===== config.mk =====
export PLATFORM = asap7
export DESIGN_NAME = mix_columns_iter
export DESIGN_NICKNAME = d
export VERILOG_FILES = /design/src/rtl/aes_pkg.sv /design/src/rtl/mix_single_column.sv /design/src/rtl/mix_columns_iter.sv
export SDC_FILE = /design/constraint.sdc
export NUM_CORES = 1
export LEC_CHECK = 0
export ABC_AREA = 1
export BUFFER_PORTS_ARGS = -buffer_cell BUFx2_ASAP7_75t_R
export CELL_PAD_IN_SITES_DETAIL_PLACEMENT = 0
export CELL_PAD_IN_SITES_GLOBAL_PLACEMENT = 1
export CORE_MARGIN = 3
export CORE_UTILIZATION = 36
export CORNER = TC
export CTS_BUF_LIST = BUFx8_ASAP7_75t_R BUFx16f_ASAP7_75t_R
export DETAILED_ROUTE_END_ITERATION = 7
export PLACE_DENSITY = 0.73
export REMOVE_ABC_BUFFERS = 1
export SLEW_MARGIN = 5
export SYNTH_ARGS = -nofsm -noshare
export SYNTH_HDL_FRONTEND = slang
export SYNTH_HIERARCHICAL = 1
export SYNTH_MINIMUM_KEEP_SIZE = 0
export SYNTH_SLANG_ARGS = --single-unit

===== constraint.sdc =====
# times in ps, capacitances in fF
create_clock -name clock -period 1008 [get_ports clock]
set_input_delay 50.4 -clock clock [delete_from_list [all_inputs] [get_ports clock]]
set_output_delay 50.4 -clock clock [all_outputs]
set_load 3 [all_outputs]

===== src/rtl/aes_pkg.sv =====
// Shared AES types, GF(2^8) helpers and the MixColumns FSM encoding.
package aes_pkg;

  typedef logic [127:0] aes_state_t;
  typedef logic [31:0]  aes_col_t;

  localparam logic [7:0] AES_POLY = 8'h1b;

  function automatic logic [7:0] xtime(input logic [7:0] x);
    return {x[6:0], 1'b0} ^ (x[7] ? AES_POLY : 8'h00);
  endfunction

  function automatic logic [7:0] gf_mul3(input logic [7:0] x);
    return xtime(x) ^ x;
  endfunction

  typedef enum logic [1:0] {IDLE, BUSY, DONE} mc_state_e;

endpackage


===== src/rtl/mix_single_column.sv =====
// Combinational MixColumns on one 32-bit column; row r lives in byte r (bits 8r+:8).
module mix_single_column
  import aes_pkg::*;
(
  input  aes_col_t i_col,
  output aes_col_t o_col
);

  logic [7:0] w_a0, w_a1, w_a2, w_a3;

  assign w_a0 = i_col[7:0];
  assign w_a1 = i_col[15:8];
  assign w_a2 = i_col[23:16];
  assign w_a3 = i_col[31:24];

  assign o_col[7:0]   = xtime(w_a0) ^ gf_mul3(w_a1) ^ w_a2 ^ w_a3;
  assign o_col[15:8]  = w_a0 ^ xtime(w_a1) ^ gf_mul3(w_a2) ^ w_a3;
  assign o_col[23:16] = w_a0 ^ w_a1 ^ xtime(w_a2) ^ gf_mul3(w_a3);
  assign o_col[31:24] = gf_mul3(w_a0) ^ w_a1 ^ w_a2 ^ xtime(w_a3);

endmodule


===== src/rtl/mix_columns_iter.sv =====
// Iterative MixColumns between two FIFOs: pops a state, mixes COLS_PER_CYCLE columns per
// BUSY cycle, then pushes it; bypass states go straight to DONE unchanged.
module mix_columns_iter
  import aes_pkg::*;
#(
  parameter int unsigned COLS_PER_CYCLE = 1
) (
  input  logic       clock,
  input  logic       reset,
  input  aes_state_t in_state,
  input  logic       in_bypass,
  input  logic       in_state_empty,
  output logic       in_state_rd,
  output aes_state_t out_state,
  output logic       out_state_wr,
  input  logic       out_state_full
);

  localparam logic [1:0] CNT_STEP = 2'(COLS_PER_CYCLE % 4);
  localparam logic [1:0] CNT_LAST = 2'((4 - COLS_PER_CYCLE) % 4);

  mc_state_e  r_state;
  logic [1:0] r_cnt;
  aes_state_t r_work;

  logic [1:0] w_idx     [COLS_PER_CYCLE];
  aes_col_t   w_col_in  [COLS_PER_CYCLE];
  aes_col_t   w_col_out [COLS_PER_CYCLE];
  aes_state_t w_work_mixed;
  logic       w_pop;
  logic       w_push;

  for (genvar g = 0; g < int'(COLS_PER_CYCLE); g++) begin : g_col
    assign w_idx[g]    = r_cnt + 2'(g);
    assign w_col_in[g] = r_work[{w_idx[g], 5'b0} +: 32];
    mix_single_column u_msc (
      .i_col (w_col_in[g]),
      .o_col (w_col_out[g])
    );
  end

  always_comb begin
    w_work_mixed = r_work;
    for (int i = 0; i < int'(COLS_PER_CYCLE); i++) begin
      w_work_mixed[{w_idx[i], 5'b0} +: 32] = w_col_out[i];
    end
  end

  // Strobes are gated by reset so nothing moves while it is held.
  assign w_push = reset && (r_state == DONE) && !out_state_full;
  assign w_pop  = reset && !in_state_empty &&
                  ((r_state == IDLE) || ((r_state == DONE) && !out_state_full));

  assign in_state_rd  = w_pop;
  assign out_state_wr = w_push;
  assign out_state    = r_work;

  always_ff @(posedge clock) begin
    if (!reset) begin
      r_state <= IDLE;
      r_cnt   <= '0;
      r_work  <= '0;
    end else begin
      unique case (r_state)
        IDLE: begin
          if (w_pop) begin
            r_work  <= in_state;
            r_cnt   <= '0;
            r_state <= in_bypass ? DONE : BUSY;
          end
        end
        BUSY: begin
          r_work <= w_work_mixed;
          r_cnt  <= r_cnt + CNT_STEP;
          if (r_cnt == CNT_LAST) r_state <= DONE;
        end
        DONE: begin
          if (w_push) begin
            if (w_pop) begin
              r_work  <= in_state;
              r_cnt   <= '0;
              r_state <= in_bypass ? DONE : BUSY;
            end else begin
              r_state <= IDLE;
            end
          end
        end
        default: r_state <= IDLE;
      endcase
    end
  end

endmodule


# After elaboration in Yosys (flattened, before gate mapping)
# Cells that the tools add are included.
# word_totals
elab_cells	63
romBits	0
latch_bits	0
mem_bits_rw	0
in_bits	133
n_memories	0
out_inout_bits	130
reg_bits	132
# op_classes
n_div	0
multipliers	0
n_addsub	2
n_mux	17
reduce_logical	12
shift	3
eq_ne	6
magnitude_cmp	0
bitwise	20
# ops
cell	count
case mux 128 bit (3 select lines)	1
two-way mux 128 bit	2
XOR 8 bit	20
bitwise mux 128 bit	1
variable shift 32 x 9 -> 128 bit (first input constant)	1
indexed part select 128 x 8 -> 32 bit	1
indexed part select 32 x 9 -> 128 bit	1
two-way mux 5 bit	4
two-way mux 2 bit	7
case mux 2 bit (3 select lines)	2
negation 7 -> 9 bit	1
inequality test 2 bit (second input constant)	3
logical AND 1 bit	5
== test 2 bit (second input constant)	2
AND reduction 3 bit	1
nonzero test 3 bit	1
adder 2 x 1 -> 2 bit (second input constant)	1
== test 2 x 1 -> 1 bit (second input constant)	1
logical NOT 1 bit	2
logical NOT 2 bit	1
AND reduction 2 bit	1
logical OR 1 bit	1

# Longest topological paths before layout
# Gate-level depths: netlist of run 1.
# depth
ltp_word	10
ltp_mapped	14
depth_no_buf	10

# By module
# Netlist of run 1, hierarchy kept.
# modules_own_cells
mod	seq_area_each_um2	instances	area_per_inst_um2	cells_per_inst
mix_columns_iter	38.491	1	162.990	1354
mix_single_column	0.000	1	19.187	118

# Least setup slack after synthesis of run 1
# No wires, ideal clock.
# synth_timing
path_type	register -> register
from	reg r_cnt[0]
to	reg r_work[57], in the netlist out_state[57]
setup_slack_ps	580.1
stages_incl_launch_ff	14
setup_time_ps	21.5
synth_period_minus_slack_ps	427.9
required_ps	986.5
arrival_ps	406.4
path_buffers	3
cell_sequence	DFFHQNx1 > BUFx3 > INVx1 > BUFx2 > BUFx2 > AND3x1 > OR4x1 > XOR2x1 > XOR2x2 > XOR2x1 > NAND3x1 > OAI21x1 > NAND2x1 > AOI21x1
# synth_lines
item	line	rtl
from (decl)	mix_columns_iter.sv:23	logic [1:0] r_cnt;
from (signal assigned)	mix_columns_iter.sv:74	r_cnt <= r_cnt + CNT_STEP;
to (signal assigned)	mix_columns_iter.sv:67	r_work <= in_state;
to (signal assigned)	mix_columns_iter.sv:73	r_work <= w_work_mixed;
to (signal assigned)	mix_columns_iter.sv:80	r_work <= in_state;
to (decl)	mix_columns_iter.sv:24	aes_state_t r_work;

==> results of run 1 <==
[layout by cell type, fill, tap and decap left out, drive strengths merged, types with 2 or more instances in the layout]
master / n
NOR2: 14
OR4: 32
NAND2: 261
OAI21: 133
BUF: 312
AND3: 96
AND2: 49
AO21: 2
DFFHQN: 132
AOI21: 125
XOR2: 112
OA21: 2
INV: 149
NAND3: 237
[stage by stage]
stage | TNS [ps] | area, um2 | total power, uW
2_1_floorplan | -85847 | 172 | 406
5_1_grt | 0 | 208 | 685
3_5_place_dp | 0 | 199 | 437
4_1_cts | 0 | 206 | 667
3_3_place_gp | 0 | 199 | 436
6_report | 0 | 208 | 664
[state kept, by name, indices dropped and copies added, names as in the netlist]
register and count:
out_state 128, r_state 2, r_cnt 2
[critical path: stages, from the launching register on]
cell and delay (ps):
DFFHQNx3 127, INVx4 82, BUFx6f 69, AND3x1 39, OR4x1 52, XOR2x2 47, XOR2x2 30, XOR2x2 44
NAND3x1 14, OAI21x1 22, NAND2x1 13, AOI21x1 15
[how the worst max path moves through the flow]
| stage | from | endpoint | slack, ps |
|---|---|---|---|
| 2_1_floorplan | r_cnt[1] | out_state[35] | -708 |
| 3_3_place_gp | r_cnt[0] | out_state[49] | 375 |
| 3_5_place_dp | r_cnt[0] | out_state[17] | 374 |
| 4_1_cts | r_cnt[0] | out_state[49] | 362 |
| 5_1_grt | r_cnt[1] | out_state[63] | 305 |
| 6_report | r_cnt[1] | out_state[63] | 318 |
[metal layers]
layer,GRT usage,vias to the layer above
M3,0.156,842
M6,0,0
M7,0,-
M4,0.0455,168
M2,0.175,7605
M1,-,5102
M5,0.0326,2
[report_power, final]
part | switching (uW) | internal [uW] | leakage (uW)
Sequential | 4.41 | 170 | 0.0296
Combinational | 156 | 103 | 0.141
Clock | 77.4 | 153 | 0.0117
[cell families after synthesis]
kind of cell              Yosys count  share of synthesized area
xor gates and xnor gates          113                      0.102
AOI/OAI and AO/OA                 262                      0.167
and+or+nand+nor                   690                      0.429
DFF                               132                      0.211
buffers and inverters             275                     0.0899
[layout make-up]
type,instances,area [um2]
fillers,2517,289
multi-input cells,1065,127
flip-flops and latches,132,38.5
repair buffers,286,23.2
clock buffers,26,7.32
inverters,143,6.43
well taps,164,4.78
clock inverters,6,0.350
==> results.toml, run 1 <==
[status]
run_status = "finished clean"

[sta]
hold_ws_ps = 9.61
worst_pin_slew_ps = 317
skew_ps = 12.7
slew_headroom = 0.00919
finalWorstPathRequiredPeriod_ps = 690
setup_viol = 0
period_share = 0.685
fmax_mhz = 1450
finalHoldViolations = 0
slew_violations = 0
worst_slack_ps = 318
rsz0062_at_grt = "no"

[logic_synthesis]
ys_seq_area_frac = 0.211
syn_area_per_cell_um2 = 0.124
yosysUniqueCellTypes = 22
yosys_warnings = 33
synth.most_common_cell = "NAND2x1"
ys.flop_type = "DFFHQNx1"
synth_commonest_cells = "261 x NAND2x1, 237 x NAND3x1, 140 x INVx1"
synth_largest_area_cell = "DFFHQNx1"
synthArstFlopShare = 0
synth.area.top_cells = "DFFHQNx1 21%, NAND3x1 21%, NAND2x1 13%, OAI21x1 8.5%, AOI21x1 8.0%"
yosys.area.top_type_share = 0.211
synth_area_um2 = 182
synth_cells = 1472
ys_seq_elements = 132

[critical_path]
cp.arrival_ps = 751
worstRegToRegCells = 11
rrSetupSlack_ps = 318
crit_type = "reg2reg"
cp-end-kind = "register"
cp.required_ps = 1069
start_kind = "register"
timing.rr.end = "out_state[63]"
reg2reg_from = "r_cnt[1]"
critPathMaxFanout = 47

[min_path]
hold_depth = 5
min_from = "in_state[115]"
min_path_type = "in2reg"
min_to = "out_state[115]"

[drt]
wl_per_cell_um = 3.13
antenna_left = 0
viasPerCell = 7.53
m3_wirelength_um = 2570
dr.pass1.iters = 4
post-route-drc-count = 0
m4_length_um = 741
wirelength_m2_um = 2090
routed_wirelength_um = 5700
vias = 13700
drtIter0Drc = 328

[cts]
cts_buffers = 17
cts_repair_resize_count = 0
hold_buffers = 0
insertion_delay_ps = 87
cts_setup_buffers = 0
cts_tree = "done"
clk_pin_slew_ps = 13
cts_max_path_buffers = 2
clock-sinks = 132
clockRootBuffer = "BUFx8"
h-tree-depth = 4

[die]
die_area_um2 = 812
die_w_um = 28.5
ios = 263
rows = 82
fp.coreArea_um2 = 497
start_util = 0.366
die_height_um = 28.5

[placement]
place_congestion = 0.552
portBuffers = 262
post-place-ws_ps = 374
dp_cells = 1786
place_hpwl_um = 4040

[power]
power.leakage_uw = 0.182
p_per_area_nw_per_um2 = 3190
ir_drop_mv = 1.23

[layout]
antenna_cells = 0
fin_nets = 1778
fin_cells = 1822
drive_gt1_frac = 0.273
area_delta_synth_final_pct = 14.2
final_util = 0.418

[global_routing]
grt_pass1_vias = 12400
grt_pass1_wl_um = 8070
track_usage = 0.0834
grt_overflow = 0
grt_max_degree = 109

[flow_run]
drv_cap = 0
Note: power is estimated with default switching activity, not from simulation.
==> run 2, diff against run 1 <==
- clock period: 1008 -> 640 ps (I/O delays scaled with it)
==> run 2 against run 1 <==
Clock power grew 51%; routed wire length grew 2.3%; worst setup slack lost 200 ps.
==> results.toml, run 2 (synthesis gave the netlist of run 1 again) <==
[flow_run]
drv_cap = 0

[die]
fp.coreArea_um2 = 497
start_util = 0.366
ios = 263
die_w_um = 28.5
die_height_um = 28.5
die_area_um2 = 812
rows = 82

[sta]
worst_slack_ps = 120
slew_violations = 0
period_share = 0.813
fmax_mhz = 1920
worst_pin_slew_ps = 269
skew_ps = 8.47
rsz0062_at_grt = "no"
slew_headroom = 0.159
finalHoldViolations = 0
setup_viol = 0
finalWorstPathRequiredPeriod_ps = 520

[drt]
viasPerCell = 7.38
wl_per_cell_um = 2.98
dr.pass1.iters = 4
vias = 14500
routed_wirelength_um = 5830
drtIter0Drc = 238
antenna_left = 0
post-route-drc-count = 0

[status]
run_status = "finished clean"

[power]
power.leakage_uw = 0.191
ir_drop_mv = 1.58
fin_total_pwr_uw = 1050
p_per_area_nw_per_um2 = 4810

[layout]
layout_common_cells = "385 x BUFx2, 261 x NAND2x1, 237 x NAND3x1"
final_util = 0.438
largest_register_ffs = 128
finalInstanceArea_um2 = 218
antenna_cells = 0
drive_gt1_frac = 0.328
mostFrequentLayoutCell = "BUFx2"
area_delta_synth_final_pct = 19.5
fin_nets = 1914

[cts]
clk_pin_slew_ps = 13
clock-sinks = 132
cts_setup_buffers = 0
cts_repair_resize_count = 0
cts_tree = "done"
h-tree-depth = 4
hold_buffers = 123
clockRootBuffer = "BUFx8"
insertion_delay_ps = 83
cts_max_path_buffers = 2
cts_buffers = 17

[critical_path]
critPathMaxFanout = 50
reg2reg_from = "r_cnt[1]"
cp.arrival_ps = 582
cp.required_ps = 701
crit_family = "simple AND/OR/NAND/NOR gates"
startpoint = "r_cnt[1]"
cp_num_buf_inv = 2
path_cells = "BUFx6f > BUFx24 > AND3x1 > OR4x1 > XOR2x1 > XOR2x2 > XOR2x1 > NAND3x1 > OAI21x1 > NAND2x1 > AOI21x1"
cp-end-kind = "register"
slowest_stage = "DFFHQNx3"
crit_path_frequent_cell = "XOR2x1"
start_kind = "register"
crit_path_max_incr_delay_ps = 80
crit_type = "reg2reg"

[min_path]
min_path_type = "in2reg"
min_from = "in_bypass"

[placement]
post_dp_cell_area_um2 = 200
post-place-ws_ps = 136
place_hpwl_um = 4120
place_congestion = 0.560
portBuffers = 262

[global_routing]
grt_max_degree = 113
grt_pass1_wl_um = 8310
grt_pass1_vias = 13100
grt_overflow = 0
track_usage = 0.0853
-- run 2: changes by cell type in the layout (fill, tap and decap cells not counted) --
cell,delta
INVx2,-1
BUFx8,+1
BUFx3,+14
BUFx6f,-2
BUFx2,+123
BUFx16f,-2
BUFx10,+1
INVx1,-1
INVx3,+3
-- run 2: report_power, final --
part | switching [uW] | total, uW | internal [uW] | leakage [uW]
Combinational | 254 | 426 | 172 | 0.151
Clock | 123 | 349 | 226 | 0.0111
Sequential | 4.42 | 273 | 268 | 0.0296
Total | 382 | 1050 | 666 | 0.191
-- run 2: per-layer routing --
layer,wire length (um),global-route usage,part of all wire,up-vias
M7,0,0,0,-
M6,0,0,0,0
M5,303,0.0304,0.052,4
M4,722,0.0442,0.12,168
M3,2660,0.161,0.46,896
M2,2140,0.182,0.37,8014
M1,-,-,-,5375
-- run 2: through the flow --
step	hold WS (ps)	std cells	TNS (ps)
global route	6.08	1958	0
global placement	70.9	1799	0
finish	9.33	1958	0
floorplan	32.9	1340	-134754
detailed placement	71.8	1799	0
CTS	2.69	1954	0
-- run 2: cell type report --
class,instances,area (um2)
fill,2529,280
sequential,132,38.5
multi-input combinational,1065,127
clock inverter,7,0.467
timing repair buffer,422,33.3
tap,164,4.78
inverter,143,6.43
clock buffer,25,6.85
-- run 2: worst paths after layout --
| check | end | slack [ps] | depth (start not counted) |
|---|---|---|---|
| setup / recovery | out_state[75] | 120 | 11 |
| hold / removal | r_state[0] | 9 | 5 |
| setup reg to reg | out_state[75] | 120 | 11 |
| hold reg to reg | out_state[37] | 71 | 3 |
-- run 2: worst reg2reg max path: stages (launching register included) --
cell,delay (ps)
DFFHQNx3,80
BUFx6f,42
BUFx24,62
AND3x1,77
OR4x1,59
XOR2x1,38
XOR2x2,40
XOR2x1,40
NAND3x1,17
OAI21x1,18
NAND2x1,14
AOI21x1,17
==> run 3, diff against run 2 <==
- PLACE_DENSITY: 0.73 -> 0.75
- clock period: 640 -> 440 ps (I/O delays scaled with it)
==> run 3 against run 2 <==
Clock power up 49%; cell area up 4.4%; critical path depth down 1; critical path type unchanged; clock skew down 1.6 ps; sequential power up 45%; critical endpoint is now out_state[57]; cell count up 4.3%; routed wire length down 0.36%; via count up 0.35%; non-clock buffer count up 85; hold slack worse by 5.7 ps.
==> results.toml, run 3 (synthesis gave the netlist of run 1 again) <==
[status]
run_status = "finished clean"

[global_routing]
grt_pass1_wl_um = 8310
grt_max_degree = 120
grt_pass1_vias = 13300
grt_overflow = 0
grt.busiest_layer = "M2"
grt_util_m2 = 0.185
grtUsagem4 = 0.0425
use_m3 = 0.165
track_usage = 0.0846

[layout]
fin_cells = 2043
fin_nets = 1999
n_fill_cell = 2533
largest_register_ffs = 128
mostFrequentLayoutCell = "BUFx2"
area_delta_synth_final_pct = 24.8
layout_common_cells = "403 x BUFx2, 260 x NAND2x1, 237 x NAND3x1"
antenna_cells = 0
drive_gt1_frac = 0.363

[critical_path]
cp-end-kind = "register"
start_kind = "register"
cp.arrival_ps = 500
slowest_stage = "DFFHQNx3"
crit_type = "reg2reg"
crit_path_max_incr_delay_ps = 79
critPathMaxFanout = 41
reg2reg_from = "r_cnt[0]"
startpoint = "r_cnt[0]"
timing.rr.end = "out_state[57]"
worstRegToRegCells = 10
rrSetupSlack_ps = 0.09
worstSetupEndpoint = "out_state[57]"
cp.required_ps = 500
path_cells = "BUFx10 > AND3x1 > OR4x1 > XOR2x2 > XOR2x2 > XOR2x1 > NAND3x1 > OAI21x1 > NAND2x1 > AOI21x1"
crit_path_frequent_cell = "XOR2x2"

[drt]
drtIter0Drc = 231
viasPerCell = 7.10
m4_length_um = 719
vias = 14500
wl_per_cell_um = 2.84
routed_wirelength_um = 5810
wirelength_m2_um = 2150
m3_wirelength_um = 2720
post-route-drc-count = 0
antenna_left = 0
dr.pass1.iters = 4

[placement]
portBuffers = 262
post-place-ws_ps = 2.91
place_hpwl_um = 4330
place_congestion = 0.571
dp_cells = 1856

[cts]
cts_max_path_buffers = 2
cts_buffers = 17
clk_pin_slew_ps = 14
clockRootBuffer = "BUFx8"
insertion_delay_ps = 82
h-tree-depth = 4
clock-sinks = 132
cts_tree = "done"

[sta]
finalHoldViolations = 0
slew_headroom = 0.158
worst_pin_slew_ps = 269
fmax_mhz = 2270
worst_slack_ps = 0.0864
slew_violations = 0
hold_ws_ps = 3.63
finalWorstPathRequiredPeriod_ps = 440
setup_viol = 0
rsz0062_at_grt = "yes"
period_share = 1.00
skew_ps = 6.87

[min_path]
min_path_type = "in2reg"

[power]
p_per_area_nw_per_um2 = 6850
ir_drop_mv = 3.64
power_frac_clock = 0.333
power.leakage_uw = 0.211
comb_power_share = 0.412
intPower_uw = 992
fin_total_pwr_uw = 1560
switching_share = 0.363
p_sw_uw = 565
pwr-share-seq = 0.255

[die]
ios = 263
start_util = 0.366
die_w_um = 28.5
rows = 82
die_height_um = 28.5
die_area_um2 = 812
fp.coreArea_um2 = 497

[flow_run]
drv_cap = 0
-- run 3: cell count changes in the layout (fill, tap and decap cells not counted), sizes merged --
cell / before / now
INV: 150 / 153
BUF: 447 / 529
-- run 3: final cells by class --
class	count	area, um2	area share
well taps	164	4.78	0.0210
flip-flops and latches	132	38.6	0.170
inverters	143	6.50	0.0286
clock buffers	22	6.77	0.0298
multi-input cells	1065	127	0.561
repair buffers	507	42.5	0.187
clock inverters	10	0.700	0.00308
-- run 3: per-stage QoR --
step / instance area (um2) / util / TNS [ps]
floorplan: 172 / - / -161334
finish: 227 / 0.457 / 0
global placement: 206 / 0.415 / 0
CTS: 224 / 0.451 / 0
global route: 227 / 0.457 / -2.63
detailed placement: 206 / 0.415 / 0
-- run 3: worst min-delay path by stage --
stage                        from             end  slack, ps  depth (start not counted)
global route         in_state[86]   out_state[86]          2                          6
global placement        in_bypass      r_state[0]         66                          4
finish               in_state[61]   out_state[61]          4                          6
CTS                 in_state[126]  out_state[126]       0.02                          6
detailed placement      in_bypass      r_state[0]         66                          4
floorplan                   reset  out_state[101]         23                          2
-- run 3: power groups by stage --
stage | Sequential, uW | Clock (uW) | Combinational, uW
5_1_grt | 397 | 535 | 669
2_1_floorplan | 414 | 0 | 516
3_5_place_dp | 406 | 0 | 611
3_3_place_gp | 406 | 0 | 611
6_report | 396 | 519 | 642
4_1_cts | 396 | 521 | 636
-- run 3: layer usage --
| layer | up-vias | part of all wire |
|---|---|---|
| M1 | 5549 | - |
| M2 | 7983 | 0.37 |
| M3 | 834 | 0.47 |
| M4 | 141 | 0.12 |
| M5 | 0 | 0.038 |
| M6 | 0 | 0 |
| M7 | - | 0 |
-- run 3: what timing repair did --
item | 4_1_cts | 5_1_grt
endpoints found under the hold margin | 132 | 0
resized for setup | 5 | 25
endpoints found under the setup margin | 16 | 73
pin swaps | 0 | 31
hold buffers | 141 | 0
gates cloned | 0 | 1
setup buffers | 0 | 11
-- run 3: critical path, delay by kind of cell (launching register included) --
| kind | cells | cell delay (ps) |
|---|---|---|
| AO/OA/AOI/OAI | 2 | 33 |
| buffers and inverters | 1 | 37 |
| flip-flops | 1 | 79 |
| XOR/XNOR | 3 | 120 |
| AND/OR/NAND/NOR | 4 | 115 |
